[src/rtl/lut_pattern_table_if.sv]
`default_nettype none
// ============================================================================
//  Module      : lut_pattern_table_if
//  Description : Bus bundle for lut_pattern_table. It carries the 4-bit
//                lookup address (a3..a0) from the consumer and the exported
//                16-entry table (RAM) back to the consumer.
//                  slave  : the table side (address in, RAM out)
//                  master : the consumer side (address out, RAM in)
//  Revision    : 1.0  initial release
// ============================================================================
interface lut_pattern_table_if;
  logic        a0;   // address bit 0 (LSB)
  logic        a1;   // address bit 1
  logic        a2;   // address bit 2
  logic        a3;   // address bit 3 (MSB)
  logic [15:0] RAM;  // current table contents, entry n is RAM[n]

  modport slave  (input  a0, a1, a2, a3, output RAM);
  modport master (output a0, a1, a2, a3, input  RAM);
endinterface
`default_nettype wire

[src/rtl/lut_pattern_table.sv]
`default_nettype none
// ============================================================================
//  Module      : lut_pattern_table
//  Description : Sixteen-entry, 1-bit-wide lookup table holding a rotating
//                bit pattern. The table clears while rst is low. The first
//                clock after release loads SEED, and every later clock
//                rotates the table left by one entry (entry 0 takes entry 15).
//  Ports       : clk  - rising-edge clock
//                rst  - asynchronous, active-low reset
//                bus  - slave side of lut_pattern_table_if
//                       (a3..a0 lookup address in, RAM[15:0] table out)
//  Parameters  : SEED - pattern loaded on the first clock after reset release
//  Revision    : 1.0  initial release
// ============================================================================
module lut_pattern_table #(
  parameter logic [15:0] SEED = 16'h012C
) (
  input  wire                  clk,
  input  wire                  rst,
  lut_pattern_table_if.slave   bus
);

  typedef enum logic [0:0] {
    CLEAR = 1'b0,
    RUN   = 1'b1
  } state_t;

  state_t      r_state;
  state_t      w_state_next;
  logic [15:0] r_ram;
  logic [15:0] w_ram_next;

  // Table and state register. Reset clears the table immediately, which
  // also discards the rotation phase so the next release restarts at SEED.
  always_ff @(posedge clk or negedge rst) begin
    if (!rst) begin
      r_state <= CLEAR;
      r_ram   <= 16'h0000;
    end else begin
      r_state <= w_state_next;
      r_ram   <= w_ram_next;
    end
  end

  always_comb begin
    w_state_next = r_state;
    w_ram_next   = r_ram;
    case (r_state)
      CLEAR: begin
        w_ram_next   = SEED;
        w_state_next = RUN;
      end
      RUN: begin
        w_ram_next = {r_ram[14:0], r_ram[15]};
      end
      default: begin
        w_state_next = CLEAR;
        w_ram_next   = 16'h0000;
      end
    endcase
  end

  // The address travels with the table; the consumer selects
  // RAM[{a3,a2,a1,a0}] itself, so the address never touches the storage.
  assign bus.RAM = r_ram;

endmodule
`default_nettype wire

[src/flat_wrapper.sv]
// flat-port wrapper written by rule: the top's interface ports become plain ports
module lut_pattern_table_flat 
#(
  parameter logic [15:0] SEED = 16'h012C
)
  (clk, rst, bus_a0, bus_a1, bus_a2, bus_a3, bus_RAM);
  lut_pattern_table_if bus_i ();
  input  wire clk;
  input  wire rst;
  input wire logic [$bits(bus_i.a0)-1:0] bus_a0;
  input wire logic [$bits(bus_i.a1)-1:0] bus_a1;
  input wire logic [$bits(bus_i.a2)-1:0] bus_a2;
  input wire logic [$bits(bus_i.a3)-1:0] bus_a3;
  output wire logic [$bits(bus_i.RAM)-1:0] bus_RAM;
  assign bus_i.a0 = bus_a0;
  assign bus_i.a1 = bus_a1;
  assign bus_i.a2 = bus_a2;
  assign bus_i.a3 = bus_a3;
  assign bus_RAM = bus_i.RAM;
  lut_pattern_table #(.SEED(SEED)) u_core (.clk(clk), .rst(rst), .bus(bus_i));
endmodule
[config.mk]
export PLATFORM = asap7
export DESIGN_NAME = lut_pattern_table_flat
export DESIGN_NICKNAME = d
export VERILOG_FILES = /design/src/rtl/lut_pattern_table_if.sv /design/src/rtl/lut_pattern_table.sv /design/src/flat_wrapper.sv
export SDC_FILE = /design/constraint.sdc
export NUM_CORES = 1
export LEC_CHECK = 0
export ABC_AREA = 1
export BUFFER_PORTS_ARGS = -buffer_cell BUFx2_ASAP7_75t_R
export CORE_MARGIN = 1.5
export CORE_UTILIZATION = 40
export CORNER = BC
export CTS_CLUSTER_DIAMETER = 25
export CTS_CLUSTER_SIZE = 16
export DETAILED_ROUTE_END_ITERATION = 8
export GPL_TIMING_DRIVEN = 0
export PLACE_DENSITY = 0.66
export SLEW_MARGIN = 20
export SYNTH_ARGS = -nofsm -noshare
export SYNTH_HDL_FRONTEND = slang
export SYNTH_SLANG_ARGS = --single-unit
[constraint.sdc]
# times in ps, capacitances in fF
create_clock -name clk -period 130 [get_ports clk]
set_input_delay 13 -clock clk [delete_from_list [all_inputs] [get_ports clk]]
set_output_delay 13 -clock clk [all_outputs]
set_load 1 [all_outputs]
==> impl_metrics.json, run 1 <==
{
  "total_power_w": 0.000322,
  "setup_violations": 0,
  "relSlewSlack": 0.832,
  "rr_worst_depth": 2,
  "seq_area_frac_synth": 0.734,
  "ys.flop_type": "DFFASRHQNx1",
  "netlist_top_cells_count": "DFFASRHQNx1, INVx1, NOR2x1, NAND2x1",
  "die_area_sq_um": 59.0,
  "finClkSkew_ps": 2.50,
  "postLayoutCellArea_sq_um": 12.3,
  "p_leak_nw": 4.43,
  "yosys_register_bits": 17,
  "outcome": "finished clean",
  "worstSetupEndpoint": "bus_RAM[14]",
  "setup_tns_ps": 0,
  "critPathCaptureType": "output port",
  "grt-ovfl-total": 0,
  "rows": 16,
  "cts_root_buf": "BUFx2",
  "nFillCells": 123,
  "yosys.area.top_type_share": 0.734,
  "place_inst": 118,
  "first_pass_iters": 2,
  "syn_area_per_cell_sq_um": 0.169,
  "ant_nets": 0,
  "cts_sinks": 17,
  "via_count": 491,
  "finalHoldViolations": 0,
  "maxCapViolCount": 0,
  "start_util": 0.437,
  "startpoint_type": "register",
  "place.port_buffers": 17,
  "fin_crit_sh": 0.898,
  "vias_per_cell": 3.96,
  "vdd_drop_max_uv": 7210,
  "cts_inserted_buffers": 3,
  "rr_startpoint": "u_core.r_state",
  "yosysUniqueCellTypes": 6,
  "synth-xor-area-share": 0,
  "syn-cell-area_sq_um": 8.78,
  "instances_no_fill": 124,
  "fin_nets": 99,
  "synthTopCellsByArea": "DFFASRHQNx1, NOR2x1, INVx1, NAND2x1, BUFx6f",
  "fp.coreArea_sq_um": 20.1,
  "post-cts-setup-buffer-count": 0,
  "syn_inst": 52,
  "worstSetupPathType": "reg -> out",
  "yosys.area_share.simple": 0.159,
  "synth_fa_ha_area_frac": 0,
  "cts_tree": "done",
  "io-pin-count": 22,
  "synth-compound-area-share": 0,
  "die_x_um": 7.68,
  "wl_um": 133,
  "synth-async-reset-ratio": 1.00,
  "yosys_warnings": 1,
  "diodes": 0,
  "placed_area_sq_um": 11.7,
  "r2r_setup_slack_ps": 24,
  "hold_class": "in -> async",
  "drc": 0,
  "grt_pass1_vias": 446,
  "worstMarginPinSlew_ps": 53.8,
  "hpwlAfterDp_um": 105,
  "grt.total_usage": 0.0298,
  "fmaxAchievable_mhz": 8570,
  "gp_congestion": 0.479,
  "grt_max_degree": 18,
  "grt_pass1_wl_um": 214,
  "cts_buffer_depth": 2,
  "final_util": 0.613,
  "power_density_nw_per_um2": 26200,
  "yosys.area.top_type": "DFFASRHQNx1",
  "clk_latency_ps": 32,
  "ctsHtreeMaxLevel": 1,
  "path_clk_slew_ps": 22,
  "cp_max_fo": 2,
  "grt_setup_unrepaired": "no",
  "drtIter0Drc": 12,
  "drv_slew": 0,
  "crit_start": "u_core.bus.RAM[14]",
  "required_ps": 117,
  "worstReg2RegEnd": "u_core.bus.RAM[3]",
  "period_minus_slack_ps": 117,
  "arrival_ps": 104,
  "drive_gt1_frac": 0.261,
  "synth_comb_area_leader": "simple AND/OR/NAND/NOR gates",
  "area_delta_synth_final_pct": 40.0,
  "routedWlPerCell_um": 1.07,
  "dieHeight_um": 7.68
}
==> worst min-delay path by stage <==
| stage | from | end | slack (ps) | cells past startpoint |
|---|---|---|---|---|
| 2_1_floorplan | rst | u_core.bus.RAM[0] | -4 | 0 |
| 3_3_place_gp | rst | u_core.bus.RAM[6] | 20 | 1 |
| 3_5_place_dp | rst | u_core.bus.RAM[6] | 20 | 1 |
| 4_1_cts | rst | u_core.bus.RAM[12] | 7 | 3 |
| 5_1_grt | rst | u_core.bus.RAM[6] | 6 | 3 |
| 6_report | rst | u_core.bus.RAM[7] | 7 | 3 |
==> flip-flops by register name, summed over array words and instances (netlist names) <==
name / count
u_core.r_state: 1
u_core.bus.RAM: 16
==> placed cells by master (no fill, tap or decap) <==
master / instances
BUFx12: 1
BUFx2: 22
BUFx6f: 1
DFFASRHQNx1: 17
INVx1: 17
NAND2x1: 4
NOR2x1: 12
TIEHIx1: 18
==> cell families after synthesis <==
logic type	after synthesis
flops	17
other cells	1
simple gates	16
buf+inv	18
==> metrics by stage <==
step | hold WS, ps | setup WS (ps)
detailed placement | 20.1 | 27.2
floorplan | -3.90 | 32.9
global placement | 20.0 | 27.5
global route | 6.22 | 8.02
finish | 6.74 | 13.3
CTS | 7.44 | 11.6
==> critical path, stage by stage, from the launching register on <==
cell         delay [ps]
DFFASRHQNx1          48
INVx1                 9
BUFx2                14
==> cell type report <==
| class | count | area (sq um) | area share |
|---|---|---|---|
| Buffer | 1 | 0.146 | 0.0119 |
| Clock buffer | 4 | 0.452 | 0.0368 |
| Inverter | 17 | 0.744 | 0.0605 |
| Multi-Input combinational cell | 16 | 1.40 | 0.114 |
| Sequential cell | 17 | 6.44 | 0.524 |
| Tap cell | 32 | 0.933 | 0.0759 |
| Tie cell | 18 | 0.787 | 0.0641 |
| Timing Repair Buffer | 19 | 1.39 | 0.113 |
==> where the power goes <==
group	switching, W	total, W	internal [W]
Clock	0.0000605	0.000143	0.0000830
Sequential	0.00000643	0.000147	0.000141
Combinational	0.0000193	0.0000317	0.0000124
Total	0.0000862	0.000322	0.000236
==> layer usage <==
layer  up-vias  part of all wire  global-route usage  wire (um)
M1         198                 -                   -          -
M2         253              0.40              0.0651         53
M3          32              0.43              0.0502         57
M4           8              0.11              0.0191         15
M5           0             0.038              0.0136          5
M6           0                 0                   0          0
M7           -                 0                   0          0
==> timing repair <==
item | CTS | global route
resized for setup | 0 | 0
hold endpoints to repair | 17 | 0
hold buffers | 2 | 0
Power figures use the tool's default switching activity.
==> inputs of run 2 (changes only) <==
--- a/config.mk
+++ b/config.mk
@@ -15,6 +15,7 @@
 export DETAILED_ROUTE_END_ITERATION = 8
 export GPL_TIMING_DRIVEN = 0
 export PLACE_DENSITY = 0.66
+export SETUP_SLACK_MARGIN = 40.0
 export SLEW_MARGIN = 20
 export SYNTH_ARGS = -nofsm -noshare
 export SYNTH_HDL_FRONTEND = slang
==> run 2 against run 1 <==
Via count up 24%. Clock power down 30%. Sequential power is essentially flat. Core utilization up 11 points. Clock-buffer cell count is the same. Non-clock buffer count up 21. Design area is 18% higher. Fmax up 1.3%. Register-to-register slack gained 4 ps.
==> impl_metrics.json, run 2 (same netlist as run 1, synthesis figures left out) <==
{
  "max_stage_delay_ps": 48,
  "largest_reg_flops": 16,
  "grt_setup_unrepaired": "yes",
  "gp_congestion": 0.475,
  "cp_max_fo": 2,
  "startpoint_type": "register",
  "dieHeight_um": 7.68,
  "crit_path_top_delay_cell": "DFFASRHQNx1",
  "cts_inserted_buffers": 3,
  "finClkSkew_ps": 2.19,
  "worstSetupPathType": "reg -> out",
  "setup_violations": 0,
  "critPathCaptureType": "output port",
  "layout_commonest_cell": "BUFx3",
  "hold_class": "in -> async",
  "drv_slew": 0,
  "grt_max_degree": 18,
  "maxCapViolCount": 0,
  "grt_pass1_vias": 585,
  "drtIter0Drc": 12,
  "grt_pass1_wl_um": 255,
  "grt-ovfl-total": 0,
  "ctsHtreeMaxLevel": 1,
  "io-pin-count": 22,
  "p_leak_nw": 7.05,
  "die_x_um": 7.68,
  "fin_crit_sh": 0.887,
  "cts_root_buf": "BUFx2",
  "routedWlPerCell_um": 1.10,
  "cts_buffer_depth": 2,
  "power_density_nw_per_um2": 20900,
  "arrival_ps": 102,
  "required_ps": 117,
  "drive_gt1_frac": 0.442,
  "vdd_drop_max_uv": 6440,
  "path_delay_family": "flip-flops",
  "wl_um": 160,
  "worstMarginPinSlew_ps": 53.7,
  "outcome": "finished clean",
  "final_cell_mix": "BUFx3, TIEHIx1, DFFASRHQNx1",
  "path_clk_slew_ps": 21,
  "clk_latency_ps": 32,
  "grt.total_usage": 0.0345,
  "vias_per_cell": 4.20,
  "nFillCells": 117,
  "path_cells": "INVx1 -> BUFx3",
  "rows": 16,
  "cts_sinks": 17,
  "die_area_sq_um": 59.0,
  "place.port_buffers": 17,
  "cts_tree": "done",
  "finalHoldViolations": 0,
  "start_util": 0.437,
  "fin_nets": 120,
  "setup_tns_ps": 0,
  "hpwlAfterDp_um": 102,
  "diodes": 0,
  "final_util": 0.720,
  "fp.coreArea_sq_um": 20.1,
  "first_pass_iters": 2,
  "drc": 0,
  "crit_buf_inv": 2,
  "fmaxAchievable_mhz": 8680,
  "relSlewSlack": 0.832,
  "period_minus_slack_ps": 115,
  "area_delta_synth_final_pct": 64.6,
  "ant_nets": 0,
  "via_count": 609
}
## run 2: cell types whose count changed in the layout (fill, tap and decap cells not counted)
cell	previous run	this run
BUFx3	0	37
BUFx2	22	7
NOR2x1	12	8
NOR2x2	0	4
BUFx12	1	0
INVx1	17	16
INVx2	0	1
## run 2: timing repair
item                                    in CTS  in global routing
cloned                                       1                  0
endpoints found under the setup margin      30                 32
endpoints found under the hold margin       17                  0
setup buffers                               15                  5
resized for setup                           19                  3
hold buffers                                 2                  0
## run 2: where the power goes
group | internal [W] | switching (W) | total (W)
Clock | 0.0000411 | 0.0000590 | 0.000100
Combinational | 0.0000287 | 0.0000264 | 0.0000551
Sequential | 0.000141 | 0.00000521 | 0.000146
Total | 0.000211 | 0.0000907 | 0.000301
## run 2: final timing paths
kind / from / to / slack [ps] / cells after the start
min in group clk: u_core.bus.RAM[15] / u_core.bus.RAM[0] / 41 / 1
max reg2reg: u_core.r_state / u_core.bus.RAM[6] / 28 / 2
min reg2reg: u_core.bus.RAM[15] / u_core.bus.RAM[0] / 41 / 1
min: rst / u_core.bus.RAM[7] / 7 / 3
max: u_core.bus.RAM[15] / bus_RAM[15] / 15 / 2
max in group asynchronous: rst / u_core.bus.RAM[8] / 110 / 3
## run 2: final cells by class
cell class | instances | area, sq um | area share
inverter | 17 | 0.758 | 0.0525
clock buffer | 4 | 0.292 | 0.0202
tie | 18 | 0.787 | 0.0545
multi-input combinational | 16 | 1.63 | 0.113
sequential | 17 | 6.44 | 0.446
buffer | 1 | 0.146 | 0.0101
timing repair buffer | 40 | 3.46 | 0.239
tap | 32 | 0.933 | 0.0646
## run 2: through the flow
stage | worst slack [ps] | power, W | hold WS (ps) | std cells | instance area [sq um]
final | 14.8 | 0.000301 | 6.99 | 145 | 14.4
after floorplan | 32.9 | 0.000168 | -3.90 | 69 | 9.52
after global placement | 27.7 | 0.000182 | 19.9 | 118 | 11.7
after global routing | 11.7 | 0.000313 | 6.84 | 145 | 14.4
after detailed placement | 27.3 | 0.000182 | 19.9 | 118 | 11.7
after CTS | 13.7 | 0.000297 | 7.73 | 140 | 13.8
## run 2: layer usage
layer  vias to the layer above  global-route usage  routed length (um)
M7                           -                   0                   0
M6                           0                   0                   0
M5                           0              0.0136                   5
M4                          11              0.0198                  16
M3                          34              0.0640                  77
M2                         324              0.0727                  61
M1                         240                   -                   -
## run 2: worst min-delay path: stages
cell and delay (ps):
BUFx2 10, BUFx2 11, BUFx2 29
==> inputs of run 3 (changes only) <==
--- a/config.mk
+++ b/config.mk
@@ -7,14 +7,15 @@
 export LEC_CHECK = 0
 export ABC_AREA = 1
 export BUFFER_PORTS_ARGS = -buffer_cell BUFx2_ASAP7_75t_R
-export CORE_MARGIN = 1.5
-export CORE_UTILIZATION = 40
+export CELL_PAD_IN_SITES_DETAIL_PLACEMENT = 1
+export CELL_PAD_IN_SITES_GLOBAL_PLACEMENT = 2
+export CORE_UTILIZATION = 32
 export CORNER = BC
 export CTS_CLUSTER_DIAMETER = 25
 export CTS_CLUSTER_SIZE = 16
 export DETAILED_ROUTE_END_ITERATION = 8
 export GPL_TIMING_DRIVEN = 0
-export PLACE_DENSITY = 0.66
+export PLACE_DENSITY_LB_ADDON = 0.1
 export SETUP_SLACK_MARGIN = 40.0
 export SLEW_MARGIN = 20
 export SYNTH_ARGS = -nofsm -noshare
==> constraint.sdc (replaced) <==
# times in ps, capacitances in fF
create_clock -name clk -period 130 [get_ports clk]
set_input_delay 13 -clock clk [delete_from_list [all_inputs] [get_ports clk]]
set_output_delay 13 -clock clk [all_outputs]
set_load 0.5 [all_outputs]
==> run 3 against run 2 <==
Fmax rose by 0.21%. Clock power hardly changed. Via count grew 1.3%. Total power up 1.2%. Die area is 11% lower. Sequential cell count did not move. Core utilization decreased by 16 points. Worst setup slack improved by 0.24 ps. Combinational power is 3% higher. Clock-buffer cell count is the same. Critical path type unchanged. Highest routed layer unchanged.
==> impl_metrics.json, run 3 (same netlist as run 1, synthesis figures left out) <==
{
  "drive_gt1_frac": 0.461,
  "fmaxAchievable_mhz": 8700,
  "rr_worst_depth": 2,
  "p_leak_nw": 7.27,
  "cts_root_buf": "BUFx2",
  "rows": 19,
  "vias_per_cell": 4.03,
  "drc": 0,
  "routedWlPerCell_um": 1.05,
  "final_cell_mix": "BUFx3, TIEHIx1, DFFASRHQNx1",
  "cts_buffer_depth": 2,
  "fin_crit_sh": 0.885,
  "die_x_um": 7.24,
  "area_delta_synth_final_pct": 69.3,
  "grt-ovfl-total": 0,
  "grt_max_degree": 18,
  "route.m3.wl_um": 81,
  "worstMarginPinSlew_ps": 57.9,
  "highest_layer": "M5",
  "place.port_buffers": 17,
  "largest_reg_flops": 16,
  "via_count": 617,
  "relSlewSlack": 0.819,
  "maxCapViolCount": 0,
  "wl_um": 161,
  "drtIter0Drc": 21,
  "finalHoldViolations": 0,
  "ctsHtreeMaxLevel": 1,
  "fin_nets": 122,
  "ant_nets": 0,
  "hold_class": "in -> async",
  "fp.coreArea_sq_um": 26.6,
  "setup_tns_ps": 0,
  "rr_startpoint": "u_core.r_state",
  "power_density_nw_per_um2": 20500,
  "required_ps": 117,
  "cts_sinks": 17,
  "io-pin-count": 22,
  "grt_pass1_wl_um": 270,
  "m4_wirelength_um": 13,
  "r2r_setup_slack_ps": 29,
  "outcome": "finished clean",
  "startpoint_type": "register",
  "gp_congestion": 0.464,
  "cp_max_fo": 2,
  "grt_pass1_vias": 662,
  "vdd_drop_max_uv": 7200,
  "layout_commonest_cell": "BUFx3",
  "setup_violations": 0,
  "worstSetupPathType": "reg -> out",
  "grt.total_usage": 0.0416,
  "clk_latency_ps": 32,
  "start_util": 0.330,
  "hpwlAfterDp_um": 98.9,
  "critPathCaptureType": "output port",
  "hold_ws_ps": 5.90,
  "path_clk_slew_ps": 21,
  "die_area_sq_um": 52.4,
  "first_pass_iters": 2,
  "dieHeight_um": 7.24,
  "drv_slew": 0,
  "finClkSkew_ps": 2.33,
  "worstReg2RegEnd": "u_core.bus.RAM[4]",
  "cts_tree": "done",
  "diodes": 0,
  "period_minus_slack_ps": 115,
  "cts_inserted_buffers": 3,
  "arrival_ps": 102,
  "wl_m2_um": 56,
  "grt_setup_unrepaired": "yes"
}
[run 3: cell count changes in the layout (fill, tap and decap cells not counted), sizes merged]
cell,change
BUF,+2
[run 3: what timing repair did]
item,CTS,global route
setup endpoints to repair,30,32
hold buffers,2,0
gates cloned,1,0
endpoints found under the hold margin,17,0
gates resized for setup,18,5
setup buffers,17,5
[run 3: stage by stage]
step | setup slack [ps] | area [sq um] | cells | utilization | power, W
finish | 15.0 | 14.9 | 153 | 0.559 | 0.000305
global route | 12.5 | 14.9 | 153 | 0.559 | 0.000314
CTS | 16.5 | 14.2 | 148 | 0.533 | 0.000299
detailed placement | 26.3 | 11.9 | 124 | 0.446 | 0.000181
global placement | 26.6 | 11.9 | 124 | 0.446 | 0.000181
floorplan | 32.9 | 9.52 | 69 | - | 0.000167
[run 3: worst max path at each step]
| stage | startpoint | endpoint | slack [ps] |
|---|---|---|---|
| after detailed placement | u_core.r_state | u_core.bus.RAM[8] | 26 |
| final | u_core.bus.RAM[2] | bus_RAM[2] | 15 |
| after CTS | u_core.bus.RAM[8] | bus_RAM[8] | 16 |
| after global routing | u_core.bus.RAM[10] | bus_RAM[10] | 13 |
| after floorplan | u_core.r_state | u_core.bus.RAM[2] | 33 |
| after global placement | u_core.r_state | u_core.bus.RAM[3] | 27 |
[run 3: per-layer routing]
layer | vias up | GRT usage
M1 | 244 | -
M2 | 338 | 0.0740
M3 | 22 | 0.0869
M4 | 13 | 0.0219
M5 | 0 | 0.0224
M6 | 0 | 0
M7 | - | 0
[run 3: worst max-delay path: stages (launching register included)]
cell	delay [ps]
DFFASRHQNx1	47
INVx1	10
BUFx3	13
[run 3: report_power, final]
part	internal (W)	switching (W)	leakage [nW]	total, W
Combinational	0.0000305	0.0000263	5.23	0.0000569
Sequential	0.000141	0.00000518	1.87	0.000146
Clock	0.0000411	0.0000608	0.174	0.000102
[run 3: final cells by class]
cell class | instances | area [sq um]
fillers | 217 | 11.7
flip-flops and latches | 17 | 6.44
repair buffers | 42 | 3.63
multi-input cells | 16 | 1.69
well taps | 38 | 1.11
tie cells | 18 | 0.787
inverters | 17 | 0.758
clock buffers | 4 | 0.292
plain buffers | 1 | 0.146
